**src/rtl/vga_frame_sequencer.sv**
```systemverilog
// ---------------------------------------------------------------------------
// vga_frame_sequencer
// Frame-level controller for the VGA pixel generator. It opens an update
// window at the start of vertical blanking. In that window it accepts one
// fighter position/pose update over valid/ready. The update is committed
// atomically at the next frame start, so a frame never shows a partial update.
// It also keeps the frame counter, the animation-phase counter and a count of
// stale frames.
//
// Optional feature: define VGA_SEQ_PAUSE_EN to add the 'pause' input. While
// pause is high the window does not open, and the animation phase and the
// stale count hold. The frame counter still runs. A commit that is already
// pending still completes.
//
// Ports:
//   clk, reset        clock, asynchronous active-high reset
//   hCount, vCount    scan position from the sync generator
//   upd_valid/ready   update handshake (ready is high only while the window is open)
//   upd_p1_x, upd_p2_x, upd_p1_pose, upd_p2_pose   update payload
//   p1_x, p2_x, p1_pose, p2_pose                   live (committed) values
//   frame_start, vblank_start, committed           one-cycle pulses
//   frame_count, anim_phase, stale_count           frame statistics
//   pause             (VGA_SEQ_PAUSE_EN only) freeze window and animation
// ---------------------------------------------------------------------------
module vga_frame_sequencer #(
   parameter int unsigned H_TOTAL       = 800,
   parameter int unsigned V_TOTAL       = 525,
   parameter int unsigned V_BLANK_START = 515,
   parameter int unsigned ANIM_DIV      = 8
) (
   input  logic        clk,
   input  logic        reset,
   input  logic [9:0]  hCount,
   input  logic [9:0]  vCount,
`ifdef VGA_SEQ_PAUSE_EN
   input  logic        pause,
`endif
   input  logic        upd_valid,
   output logic        upd_ready,
   input  logic [9:0]  upd_p1_x,
   input  logic [9:0]  upd_p2_x,
   input  logic [2:0]  upd_p1_pose,
   input  logic [2:0]  upd_p2_pose,
   output logic [9:0]  p1_x,
   output logic [9:0]  p2_x,
   output logic [2:0]  p1_pose,
   output logic [2:0]  p2_pose,
   output logic        frame_start,
   output logic        vblank_start,
   output logic        committed,
   output logic [15:0] frame_count,
   output logic [2:0]  anim_phase,
   output logic [7:0]  stale_count
);

   typedef enum logic [1:0] {
      ACTIVE = 2'd0,
      OPEN   = 2'd1,
      HELD   = 2'd2
   } state_t;

   state_t      state;
   logic [9:0]  sh_p1_x;
   logic [9:0]  sh_p2_x;
   logic [2:0]  sh_p1_pose;
   logic [2:0]  sh_p2_pose;
   logic [7:0]  anim_div;

   logic        in_frame;
   logic        start_cond;
   logic        blank_cond;
   logic        handshake;
   logic        pause_c;

`ifdef VGA_SEQ_PAUSE_EN
   assign pause_c = pause;
`else
   assign pause_c = 1'b0;
`endif

   // The range qualifier has no effect for legal counter values.
   assign in_frame   = (hCount < 10'(H_TOTAL)) && (vCount < 10'(V_TOTAL));
   assign start_cond = in_frame && (hCount == 10'd0) && (vCount == 10'd0);
   assign blank_cond = in_frame && (hCount == 10'd0) && (vCount == 10'(V_BLANK_START));
   // upd_ready is a flop that mirrors (state == OPEN), so this has no
   // combinational path from upd_valid to upd_ready.
   assign handshake  = upd_valid && upd_ready;

   // State machine, shadow/live registers and frame counters.
   always_ff @(posedge clk or posedge reset) begin
      if (reset) begin
         state        <= ACTIVE;
         upd_ready    <= 1'b0;
         sh_p1_x      <= '0;
         sh_p2_x      <= '0;
         sh_p1_pose   <= '0;
         sh_p2_pose   <= '0;
         p1_x         <= '0;
         p2_x         <= '0;
         p1_pose      <= '0;
         p2_pose      <= '0;
         frame_start  <= 1'b0;
         vblank_start <= 1'b0;
         committed    <= 1'b0;
         frame_count  <= '0;
         anim_phase   <= '0;
         anim_div     <= '0;
         stale_count  <= '0;
      end else begin
         frame_start  <= start_cond;
         vblank_start <= blank_cond;
         committed    <= 1'b0;

         // The frame counter always runs. The animation divider freezes while paused.
         if (start_cond) begin
            frame_count <= frame_count + 16'd1;
            if (!pause_c) begin
               if (anim_div >= 8'(ANIM_DIV - 1)) begin
                  anim_div   <= '0;
                  anim_phase <= anim_phase + 3'd1;
               end else begin
                  anim_div <= anim_div + 8'd1;
               end
            end
         end

         case (state)
            ACTIVE: begin
               if (start_cond) begin
                  if (!pause_c && (stale_count != 8'hFF))
                     stale_count <= stale_count + 8'd1;
               end else if (blank_cond && !pause_c) begin
                  state     <= OPEN;
                  upd_ready <= 1'b1;
               end
            end

            OPEN: begin
               if (start_cond) begin
                  state     <= ACTIVE;
                  upd_ready <= 1'b0;
                  if (handshake) begin
                     // A late update goes straight to the live registers.
                     p1_x        <= upd_p1_x;
                     p2_x        <= upd_p2_x;
                     p1_pose     <= upd_p1_pose;
                     p2_pose     <= upd_p2_pose;
                     committed   <= 1'b1;
                     stale_count <= '0;
                  end else if (!pause_c && (stale_count != 8'hFF)) begin
                     stale_count <= stale_count + 8'd1;
                  end
               end else if (handshake) begin
                  sh_p1_x    <= upd_p1_x;
                  sh_p2_x    <= upd_p2_x;
                  sh_p1_pose <= upd_p1_pose;
                  sh_p2_pose <= upd_p2_pose;
                  state      <= HELD;
                  upd_ready  <= 1'b0;
               end
            end

            HELD: begin
               if (start_cond) begin
                  p1_x        <= sh_p1_x;
                  p2_x        <= sh_p2_x;
                  p1_pose     <= sh_p1_pose;
                  p2_pose     <= sh_p2_pose;
                  committed   <= 1'b1;
                  stale_count <= '0;
                  state       <= ACTIVE;
               end
            end

            default: begin
               state     <= ACTIVE;
               upd_ready <= 1'b0;
            end
         endcase
      end
   end

endmodule

```
**config.mk**
```make
export PLATFORM = asap7
export DESIGN_NAME = vga_frame_sequencer
export DESIGN_NICKNAME = d
export VERILOG_FILES = /design/src/rtl/vga_frame_sequencer.sv
export SDC_FILE = /design/constraint.sdc
export NUM_CORES = 1
export LEC_CHECK = 0
export BUFFER_PORTS_ARGS = -buffer_cell BUFx2_ASAP7_75t_R
export CAP_MARGIN = 30
export CELL_PAD_IN_SITES_DETAIL_PLACEMENT = 2
export CELL_PAD_IN_SITES_GLOBAL_PLACEMENT = 2
export CORE_ASPECT_RATIO = 0.5
export CORE_MARGIN = 1.5
export CORE_UTILIZATION = 39
export CORNER = TC
export DETAILED_ROUTE_END_ITERATION = 16
export PLACE_DENSITY_LB_ADDON = 0.1
export SLEW_MARGIN = 25
export SYNTH_ARGS = -nofsm -noshare
export SYNTH_HDL_FRONTEND = slang
export SYNTH_SLANG_ARGS = --single-unit
```
**constraint.sdc**
```tcl
# times in ps, capacitances in fF
create_clock -name clk -period 900 [get_ports clk]
set_input_delay 135 -clock clk [delete_from_list [all_inputs] [get_ports clk]]
set_output_delay 135 -clock clk [all_outputs]
set_load 2 [all_outputs]
```
# Yosys cells after proc, flatten, opt, wreduce, memory -nomap -nowiden
# Cells that the tools add are included.
[totals]
output_inout_bits = 57
input_bits = 49
elab_cells = 91
regBits = 93
[op_classes]
mux = 38
n_lt_le_gt_ge = 3
n_addsub = 4
n_bitwise = 2
reduce_logical = 16
eq_ne = 11
[op_table]
columns = ["cell", "count"]
rows = [
  ["two-way mux 10 bit", 6],
  ["two-way mux 8 bit", 6],
  ["case mux 10 bit (2 select lines)", 2],
  ["case mux 8 bit (3 select lines)", 1],
  ["zero test 10 bit", 2],
  ["less-than comparator 10 bit (second input constant)", 2],
  ["two-way mux 3 bit", 6],
  ["adder 16 x 1 -> 16 bit (second input constant)", 1],
  ["adder 8 x 1 -> 8 bit (second input constant)", 2],
  ["AND reduction 4 bit", 4],
  ["inequality test 2 bit (second input constant)", 6],
  ["case mux 3 bit (2 select lines)", 2],
  ["== test 10 bit (second input constant)", 1],
  ["two-way mux 2 bit", 5],
  ["greater-or-equal comparator 8 x 3 -> 1 bit (second input constant)", 1],
  ["inequality test 8 bit (second input constant)", 1],
  ["two-way mux 1 bit", 7],
  ["case mux 2 bit (3 select lines)", 1],
  ["logical AND 1 bit", 5],
  ["adder 3 x 1 -> 3 bit (second input constant)", 1],
  ["inequality test 3 bit (second input constant)", 1],
  ["case mux 1 bit (3 select lines)", 1],
  ["AND reduction 3 bit", 1],
  ["nonzero test 3 bit", 1],
  ["other kinds (7)", 8],
]

# Logic depth before layout (Yosys ltp)
# Gate-level depths: netlist of the first run.
[logic_depth]
ltp_word = 7
mapped_depth = 8
ltp_nobuf = 5

# Least setup slack after synthesis of the first run
# No wires, ideal clock.
[synth_timing]
path_type = "in2reg"
startpoint = "input port hCount[7]"
endpoint = "register frame_count[11]"
n_path_buf = 2
t_arrival_ps = 363.8
path_stages = 7
setup_time_ps = 26.8
t_required_ps = 873.2
path_slack_ps = 509.4
cell_sequence = "OR4x1 -> OR5x1 -> BUFx6f -> OR3x2 -> BUFx6f -> OR4x1 -> XNOR2x1"
[synth_via]
elab_chain_cells = 4
word_cells_on_any_way = 5
classes_between = "order compare (1); reduce/logical (4)"
[synth_rtl]
columns = ["element", "line_no", "text"]
rows = [
  ["start, declared", "33", "input logic [9:0] hCount,"],
  ["less-than comparator 10 bit", "82", "assign in_frame = (hCount < 10'(H_TOTAL)) && (vCount < 10'(V_TOTAL));"],
  ["logical AND 1 bit", "82", ""],
  ["logical AND 1 bit * (2 in a row)", "83", "assign start_cond = in_frame && (hCount == 10'd0) && (vCount == 10'd0);"],
  ["end signal, assigned", "116", "frame_count <= frame_count + 16'd1;"],
  ["end, declared", "51", "output logic [15:0] frame_count,"],
]
# Every way passes the cells marked *; elsewhere a longest branch is shown, timed or not.
# A chain may end at the register's enable or synchronous reset.

# Worst setup path after layout of the first run
[layout_timing]
startpoint = "input port hCount[2]"
endpoint = "register p2_x[2]"
[layout_via]
elab_chain_cells = 6
word_cells_on_any_way = 8
classes_between = "order compare (1); eq/ne (2); reduce/logical (5)"
[layout_rtl]
columns = ["element", "line_no", "text"]
rows = [
  ["less-than comparator 10 bit", "82", ""],
  ["logical AND 1 bit", "82", ""],
  ["logical AND 1 bit * (2 in a row)", "83", ""],
  ["inequality test 2 bit (no line)", "--", ""],
  ["AND reduction 4 bit (no line) *", "--", ""],
  ["end signal, assigned", "145", "p2_x <= upd_p2_x;"],
  ["end signal, assigned", "166", "p2_x <= sh_p2_x;"],
  ["end, declared", "45", "output logic [9:0] p2_x,"],
]
# Marks and branches as above.

==> impl_metrics.toml, run 1 <==
[grt]
grtUsagem4_pct = 3.13
grt_pass1_wl_um = 2320
use_m3_pct = 13.7
use_m2_pct = 15.0
grt_busiest_layer = "M2"
grt_overflow_total = 0
grt_start_max_net_pins = 56
grt_pass1_vias = 4610
grt.total_usage_pct = 6.95

[placement]
place_hpwl_um = 1050
routabilityCongestion = 0.549
dpl_cell_area_um2 = 75.9
numPortBuffers = 105
post-place-ws_ps = 369

[timing]
finalHoldViolCount = 0
rsz0062_at_grt = "no"
relSlewSlack_pct = 36.9
finalCriticalPeriod_ps = 428
report.final.slew_viol_count = 0
tightest_slew_ps = 202
fin_crit_sh_pct = 47.6
worst_slack_ps = 472
fmax_mhz = 2340
setup_viol = 0
tns_ps = 0
finalClockSkew_ps = 4.00

[synth]
synthTopCellsByCount = "88 x DFFASRHQNx1, 63 x INVx1, 54 x AO21x1"
yosysMostFrequentCell = "DFFASRHQNx1"
synth_area_per_cell_um2 = 0.147
syn_area_um2 = 64.2
synth.distinct_cells = 30
ys.flop_type = "DFFASRHQNx1"
syn_inst = 436
ys_seq_elements = 88
synth_top_area_share_pct = 52.0
ys_warn_count = 1
synth_area_leaders = "DFFASRHQNx1 52%, AO21x1 7.4%, OA21x2 5.1%"
yosysSeqAreaShare_pct = 52.0
synth_area_leader_cell = "DFFASRHQNx1"
synthArstFlopShare_pct = 100

[power]
p_leak_uw = 0.0678
p_per_area_nw_per_um2 = 2090
vdd_ir_drop_max_mv = 0.700

[finish]
fin_area_um2 = 78.1
area_delta_synth_final_pct = 21.6
num-fill-cells = 1114
drive_gt1_share_pct = 34.8
antenna_cells = 0
final_net_count = 669

[worst_setup_path]
cp.arrival_ps = 474
cp_slowest_cell = "OR5x1"
max_stage_delay_ps = 73
cp-end-kind = "flip-flop"
required_ps = 946
worst-path-buf-inv = 3
crit_type = "input port to flip-flop"
cp-start-kind = "input port"
cp_top_family = "buffers and inverters"
path_cells = "BUFx2 > OR4x1 > OR5x1 > AO211x2 > INVx1 > BUFx6f > AO21x1"
cp_max_fo = 31

[route]
drtIter0Drc = 123
vias = 4512
via_per_inst = 6.54
drc = 0
wl_um = 1430
detail-route-antenna-nets = 0
drtPass1Iterations = 3
routedWlPerCell_um = 2.07

[clocking]
insertion_delay_ps = 65
cts-buffers-inserted = 9
path_clk_slew_ps = 25
clock_path_buffers = 2
cts_resized = 0
holdBufCountCts = 0
htree_levels = 3
clkSinkCount = 88
cts_tree = "built"
cts_setup_buffers = 0
clk_root_buffer_cell = "BUFx4"

[run]
cap_violations = 0

[floorplan]
die_width_um = 21.1
core_region_area_um2 = 161
pin_count = 106
dieHeight_um = 12.1
die-area_um2 = 255
row_count = 33
initial_core_util_pct = 39.8

[min_path]
hold_path.class = "flip-flop to flip-flop"

[run_status]
status = "completed"
through the flow:
| stage | total power (µW) | instances | hold WS (ps) | util (%) |
|---|---|---|---|---|
| 2_1_floorplan | 86.0 | 523 | 61.8 | - |
| 3_3_place_gp | 90.8 | 673 | 65.0 | 47.1 |
| 3_5_place_dp | 90.9 | 673 | 65.2 | 47.1 |
| 4_1_cts | 165 | 688 | 65.7 | 48.2 |
| 5_1_grt | 169 | 690 | 67.2 | 48.4 |
| 6_report | 163 | 690 | 64.5 | 48.4 |
cells in the final DEF (no fill, tap or decap), types with 5 or more instances in the layout:
cell and n:
AND2x2 31, AO21x1 54, BUFx2 106, BUFx4 9
DFFASRHQNx1 88, INVx1 62, NAND2x1 29, NOR2x1 29
OA21x2 32, OAI21x1 9, OR2x2 6, OR3x1 12
OR4x1 14, OR5x1 5, TIEHIx1 88, XNOR2x1 5
XNOR2x2 11
per-layer routing:
layer  vias to the layer above  routed length [µm]
M7                           -                   0
M6                           0                   0
M5                           0                  60
M4                          67                 118
M3                         204                 681
M2                        2560                 568
M1                        1681                   -
sequential cells by signal, indices dropped and copies added, names as in the netlist:
name / flops
frame_count: 16
p1_x: 10
p2_x: 10
sh_p1_x: 10
sh_p2_x: 10
stale_count: 8
anim_div: 3
anim_phase: 3
p1_pose: 3
p2_pose: 3
sh_p1_pose: 3
sh_p2_pose: 3
state: 2
committed: 1
frame_start: 1
upd_ready: 1
vblank_start: 1
logic make-up after synthesis:
logic type | count (synthesis) | share of synthesized area (%)
buffers and inverters | 87 | 7.31
AO/OA/AOI/OAI | 102 | 15.6
AND/OR/NAND/NOR | 139 | 20.1
XOR/XNOR | 19 | 4.86
flip-flops | 88 | 52.0
other | 1 | 0.0682
final cells by class:
class                           count  area [µm²]  share of cell area, %
Clock buffer                       14        1.78                   2.28
Tap cell                           66        1.92                   2.47
Clock inverter                      1      0.0729                 0.0934
Sequential cell                    88        33.4                   42.7
Tie cell                           88        3.85                   4.93
Multi-Input combinational cell    260        26.1                   33.4
Inverter                           63        2.78                   3.57
Timing Repair Buffer              110        8.21                   10.5
power by group:
group          total, µW  switching, µW  internal, µW  leakage [µW]
Clock               75.2           38.0          37.2       0.00238
Combinational       10.0           6.88          3.11        0.0504
Sequential          78.2        0.00418          78.2        0.0150
path summary, 6_finish.rpt:
check,from,to,slack (ps),depth (start not counted)
setup / recovery,hCount[2],p2_x[2],472,7
hold / removal,stale_count[7],stale_count[7],65,1
setup reg to reg,state[1],p2_x[2],531,6
hold reg to reg,stale_count[7],stale_count[7],65,1
max in group asynchronous,reset,p1_x[2],671,3
min in group asynchronous,reset,frame_count[8],87,2
(Power assumes the default switching activity.)
==> run 2, diff against run 1 <==
--- a/config.mk
+++ b/config.mk
@@ -11,7 +11,7 @@
 export CELL_PAD_IN_SITES_GLOBAL_PLACEMENT = 2
 export CORE_ASPECT_RATIO = 0.5
 export CORE_MARGIN = 1.5
-export CORE_UTILIZATION = 39
+export CORE_UTILIZATION = 33
 export CORNER = TC
 export DETAILED_ROUTE_END_ITERATION = 16
 export PLACE_DENSITY_LB_ADDON = 0.1
==> constraint.sdc (replaced) <==
# times in ps, capacitances in fF
create_clock -name clk -period 350 [get_ports clk]
set_input_delay 52.5 -clock clk [delete_from_list [all_inputs] [get_ports clk]]
set_output_delay 52.5 -clock clk [all_outputs]
set_load 2 [all_outputs]
==> run 2 against run 1 <==
Effect of this change:
- non-clock buffer count up 7
- critical path depth decreased by 2
- worst hold slack got worse by 57 ps
- wire length increased by 2.1%
- die area grew 15%
- clock power increased to 2.9 times the previous value
- power grew to 2.7 times the previous value
- register-to-register slack worse by 460 ps
- sequential power grew to 2.6 times the previous value
- highest routed layer unchanged
==> impl_metrics.toml, run 2 (same netlist as run 1, synthesis figures left out) <==
[timing]
tightest_slew_ps = 150
report.final.slew_viol_count = 0
finalHoldViolCount = 0
fmax_mhz = 3530
finalCriticalPeriod_ps = 284
setup_viol = 0
rsz0062_at_grt = "no"
worst_slack_ps = 66.4
fin_crit_sh_pct = 81.0
finalClockSkew_ps = 4.09
relSlewSlack_pct = 53.1
tns_ps = 0

[power]
swShare_pct = 26.5
p_leak_uw = 0.0701
clock_power_share_pct = 48.9
p_sw_uw = 118
p_total_uw = 445
p_per_area_nw_per_um2 = 5610
p_int_uw = 327
seq_power_share_pct = 45.2
vdd_ir_drop_max_mv = 1.85
p_comb_share_pct = 5.9

[run]
cap_violations = 0

[finish]
final_net_count = 676
multi_input_area_um2 = 26.1
drive_gt1_share_pct = 35.6
seq_area_um2 = 33.4
area_delta_synth_final_pct = 23.6
fin_area_um2 = 79.4
antenna_cells = 0
num-fill-cells = 1217
final_common_cell = "BUFx2"
largest_reg_flops = 16
fin_cells = 704
layout_common_cells = "106 x BUFx2, 88 x DFFASRHQNx1, 88 x TIEHIx1"
top_register = "frame_count"

[worst_setup_path]
max_stage_delay_ps = 74
cp-end-kind = "flip-flop"
crit_type = "flip-flop to flip-flop"
rr_endpoint = "frame_count[15]"
cp-start-kind = "flip-flop"
crit_top_cell = "OR4x1"
required_ps = 401
cp.arrival_ps = 334
reg2reg_slack_ps = 66
path_cells = "OR4x2 > OR4x1 > OR2x2 > OR4x1 > XNOR2x2"
worst-r2r-cell-count = 5
cp_max_fo = 4
r2r-start = "frame_count[7]"
cp_slowest_cell = "DFFASRHQNx1"

[floorplan]
die_width_um = 22.7
dieHeight_um = 12.9
die-area_um2 = 292
initial_core_util_pct = 33.5
pin_count = 106
core_region_area_um2 = 192
row_count = 36

[min_path]
min_from = "vCount[0]"
whs_endpoint = "vblank_start"
holdPathStages = 2
hold_path.class = "input port to flip-flop"

[clocking]
path_clk_slew_ps = 26
cts-buffers-inserted = 9
cts_tree = "built"
cts_resized = 0
clk_root_buffer_cell = "BUFx4"
cts_setup_buffers = 0
insertion_delay_ps = 65
clock_path_buffers = 2
htree_levels = 3
clkSinkCount = 88
holdBufCountCts = 1

[placement]
post-place-ws_ps = 14.7
numPortBuffers = 105
routabilityCongestion = 0.546
place_hpwl_um = 1050
post-place-cells = 687
dpl_cell_area_um2 = 77.1

[grt]
grt_pass1_wl_um = 2320
grt_pass1_vias = 4618
grt_start_max_net_pins = 63
grt_overflow_total = 0
grt.total_usage_pct = 6.26

[route]
drtPass1Iterations = 3
wl_um = 1460
drtIter0Drc = 97
routedWlPerCell_um = 2.07
via_per_inst = 6.38
vias = 4488
detail-route-antenna-nets = 0
drc = 0

[run_status]
status = "completed"
run 2: cell count changes in the layout (fill, tap and decap cells not counted), sizes merged:
cell / change
INV: -1
BUF: +9
run 2: per-layer routing:
layer,global-route usage [%],vias to the layer above,routed length [µm],share of wire (%)
M7,0,-,0,0
M5,1.90,0,71,4.9
M2,13.1,2520,576,40
M6,0,0,0,0
M4,3.31,90,124,8.5
M3,12.4,182,686,47
M1,-,1696,-,-
run 2: worst max-delay path by stage:
stage,from,end,slack [ps],cells after the start
2_1_floorplan,hCount[7],frame_count[11],42,7
5_1_grt,state[0],sh_p1_x[3],47,6
4_1_cts,frame_count[7],frame_count[15],66,5
3_3_place_gp,vCount[3],frame_count[4],17,6
6_report,frame_count[7],frame_count[15],66,5
3_5_place_dp,vCount[3],frame_count[4],15,6
run 2: area by class of cell:
type	count	area share, %
tie	88	4.85
sequential	88	42.0
clock buffer	16	2.77
tap	72	2.65
timing repair buffer	117	11.3
inverter	63	3.51
multi-input combinational	260	32.9
run 2: through the flow:
stage                     util, %  hold slack (ps)
final                        41.4             7.47
after global routing         41.4             2.62
after CTS                    41.4             3.98
after detailed placement     40.2             65.1
after global placement       40.2             64.0
after floorplan                 -             59.0
run 2: critical path: cells and delay by family (launching register included):
family	cells	cell delay, ps
xor gates and xnor gates	1	30
and+or+nand+nor	4	165
DFF	1	74
run 2: power groups by stage:
| stage | Clock, µW | Sequential (µW) | Combinational (µW) |
|---|---|---|---|
| after floorplan | 0 | 209 | 12.5 |
| after global placement | 0 | 208 | 26.2 |
| after detailed placement | 0 | 208 | 26.1 |
| after CTS | 223 | 201 | 26.4 |
| after global routing | 232 | 201 | 28.5 |
| final | 218 | 201 | 26.2 |
==> run 3, diff against run 2 <==
--- a/config.mk
+++ b/config.mk
@@ -11,7 +11,7 @@
 export CELL_PAD_IN_SITES_GLOBAL_PLACEMENT = 2
 export CORE_ASPECT_RATIO = 0.5
 export CORE_MARGIN = 1.5
-export CORE_UTILIZATION = 33
+export CORE_UTILIZATION = 37
 export CORNER = TC
 export DETAILED_ROUTE_END_ITERATION = 16
 export PLACE_DENSITY_LB_ADDON = 0.1
==> constraint.sdc (replaced) <==
# times in ps, capacitances in fF
create_clock -name clk -period 270 [get_ports clk]
set_input_delay 40.5 -clock clk [delete_from_list [all_inputs] [get_ports clk]]
set_output_delay 40.5 -clock clk [all_outputs]
set_load 2 [all_outputs]
==> run 3 against run 2 <==
Effect of this change:
- power grew 18%
- worst setup slack lost 63 ps
- critical path depth rose by 1
- sequential power up 29%
- register-to-register slack worse by 63 ps
- clock skew increased by 0.73 ps
- cell count is 7.0% higher
- fmax grew 6.4%
- wire length increased by 0.55%
- sequential share of layout area shrank 2.0 points
- critical path type unchanged
- critical endpoint is now sh_p1_pose[0]
- highest routed layer unchanged
==> impl_metrics.toml, run 3 (same netlist as run 1, synthesis figures left out) <==
[clocking]
clock_path_buffers = 2
insertion_delay_ps = 66
cts-buffers-inserted = 9
path_clk_slew_ps = 28
clk_root_buffer_cell = "BUFx4"
clkSinkCount = 88
cts_tree = "built"
htree_levels = 3

[finish]
largest_reg_flops = 16
final_net_count = 729
final_common_cell = "BUFx2"
drive_gt1_share_pct = 40.7
area_delta_synth_final_pct = 29.9
antenna_cells = 0
top_register = "frame_count"
fin_cells = 753
fin_area_um2 = 83.3
num-fill-cells = 1174
multi_input_area_um2 = 26.2
seq_area_um2 = 33.4
layout_common_cells = "136 x BUFx2, 88 x DFFASRHQNx1, 88 x TIEHIx1"

[route]
drtPass1Iterations = 2
routedWlPerCell_um = 1.95
drc = 0
wl_um = 1470
vias = 4719
via_per_inst = 6.27
drtIter0Drc = 79
detail-route-antenna-nets = 0

[placement]
place_hpwl_um = 1100
routabilityCongestion = 0.540
numPortBuffers = 105
post-place-ws_ps = -43.8
post-place-cells = 704
dpl_cell_area_um2 = 79.2

[power]
p_per_area_nw_per_um2 = 6280
vdd_ir_drop_max_mv = 2.06
p_sw_uw = 159
p_leak_uw = 0.0773
swShare_pct = 30.3
p_comb_share_pct = 8.1
p_int_uw = 365
clock_power_share_pct = 42.2
seq_power_share_pct = 49.8

[worst_setup_path]
cp.arrival_ps = 314
path_cells = "INVx1 > AND4x1 > OAI21x1 > BUFx6f > NAND2x1 > OA21x2"
max_stage_delay_ps = 85
cp-start-kind = "flip-flop"
cp_max_fo = 23
required_ps = 318
cp_slowest_cell = "DFFASRHQNx1"
crit_type = "flip-flop to flip-flop"
cp-end-kind = "flip-flop"

[grt]
grt_overflow_total = 0
grt_pass1_vias = 4688
grt_start_max_net_pins = 56
grt.total_usage_pct = 6.88
grt_pass1_wl_um = 2360

[timing]
tightest_slew_ps = 119
finalCriticalPeriod_ps = 267
setup_viol = 0
fin_crit_sh_pct = 98.7
finalHoldViolCount = 0
rsz0062_at_grt = "yes"
fmax_mhz = 3750
worst_slack_ps = 3.39
relSlewSlack_pct = 62.8
report.final.slew_viol_count = 0
finalClockSkew_ps = 4.82

[floorplan]
initial_core_util_pct = 37.6
core_region_area_um2 = 171
die_width_um = 21.6
dieHeight_um = 12.3
die-area_um2 = 266
pin_count = 106
row_count = 34

[min_path]
hold_path.class = "input port to async pin"

[run_status]
status = "completed"

[run]
cap_violations = 0
-- run 3: changes by cell type in the layout (fill, tap and decap cells not counted), sizes merged --
cell  previous run  this run
BUF            133       182
INV             63        67
-- run 3: final timing paths --
path | startpoint | to | slack, ps | depth (start not counted)
max in group asynchronous | reset | sh_p2_pose[2] | 168 | 4
hold reg to reg | stale_count[7] | stale_count[7] | 64 | 1
setup / recovery | state[0] | sh_p1_pose[0] | 3 | 6
hold / removal | reset | committed | 7 | 3
min in group clk | vCount[1] | vblank_start | 12 | 3
setup reg to reg | state[0] | sh_p1_pose[0] | 3 | 6
-- run 3: power groups by stage --
stage / Sequential [µW] / Clock [µW] / Combinational [µW]
after floorplan: 270 / 0 / 16.2
after global placement: 269 / 0 / 35.2
after detailed placement: 269 / 0 / 35.3
after CTS: 260 / 227 / 42.3
after global routing: 260 / 238 / 45.4
final: 260 / 221 / 42.1
-- run 3: final cells by class --
type | instances | share of cell area, %
Tie cell | 88 | 4.62
Timing Repair Buffer | 170 | 16.3
Sequential cell | 88 | 40.0
Tap cell | 68 | 2.38
Clock inverter | 4 | 0.420
Multi-Input combinational cell | 260 | 31.4
Clock buffer | 12 | 1.49
Inverter | 63 | 3.36
-- run 3: routing by layer --
metal	wire, µm	GRT usage, %	up-vias
M7	0	0	-
M1	-	-	1802
M6	0	0	0
M4	119	2.86	75
M3	688	13.6	205
M5	60	2.02	0
M2	598	15.2	2637
-- run 3: critical path, delay by kind of cell, from the launching register on --
kind	cells	cell delay, ps
and+or+nand+nor	2	57
buffers and inverters	2	54
AOI/OAI and AO/OA	2	43
DFF	1	85
-- run 3: repair_timing --
action,in CTS,in global routing
pin swaps,2,7
endpoints found under the hold margin,59,0
setup buffers,1,3
resized for setup,1,1
hold buffers,29,0
setup endpoints to repair,5,25
-- run 3: metrics by stage --
stage                     setup TNS, ps  hold slack, ps  util, %  total power (µW)
after floorplan                    -252            47.0        -               286
after global placement            -1898            63.8     46.4               305
after detailed placement          -2009            64.8     46.4               305
after CTS                       -0.0844            8.69     48.7               530
after global routing              -53.5            3.72     48.9               543
final                                 0            7.05     48.9               523
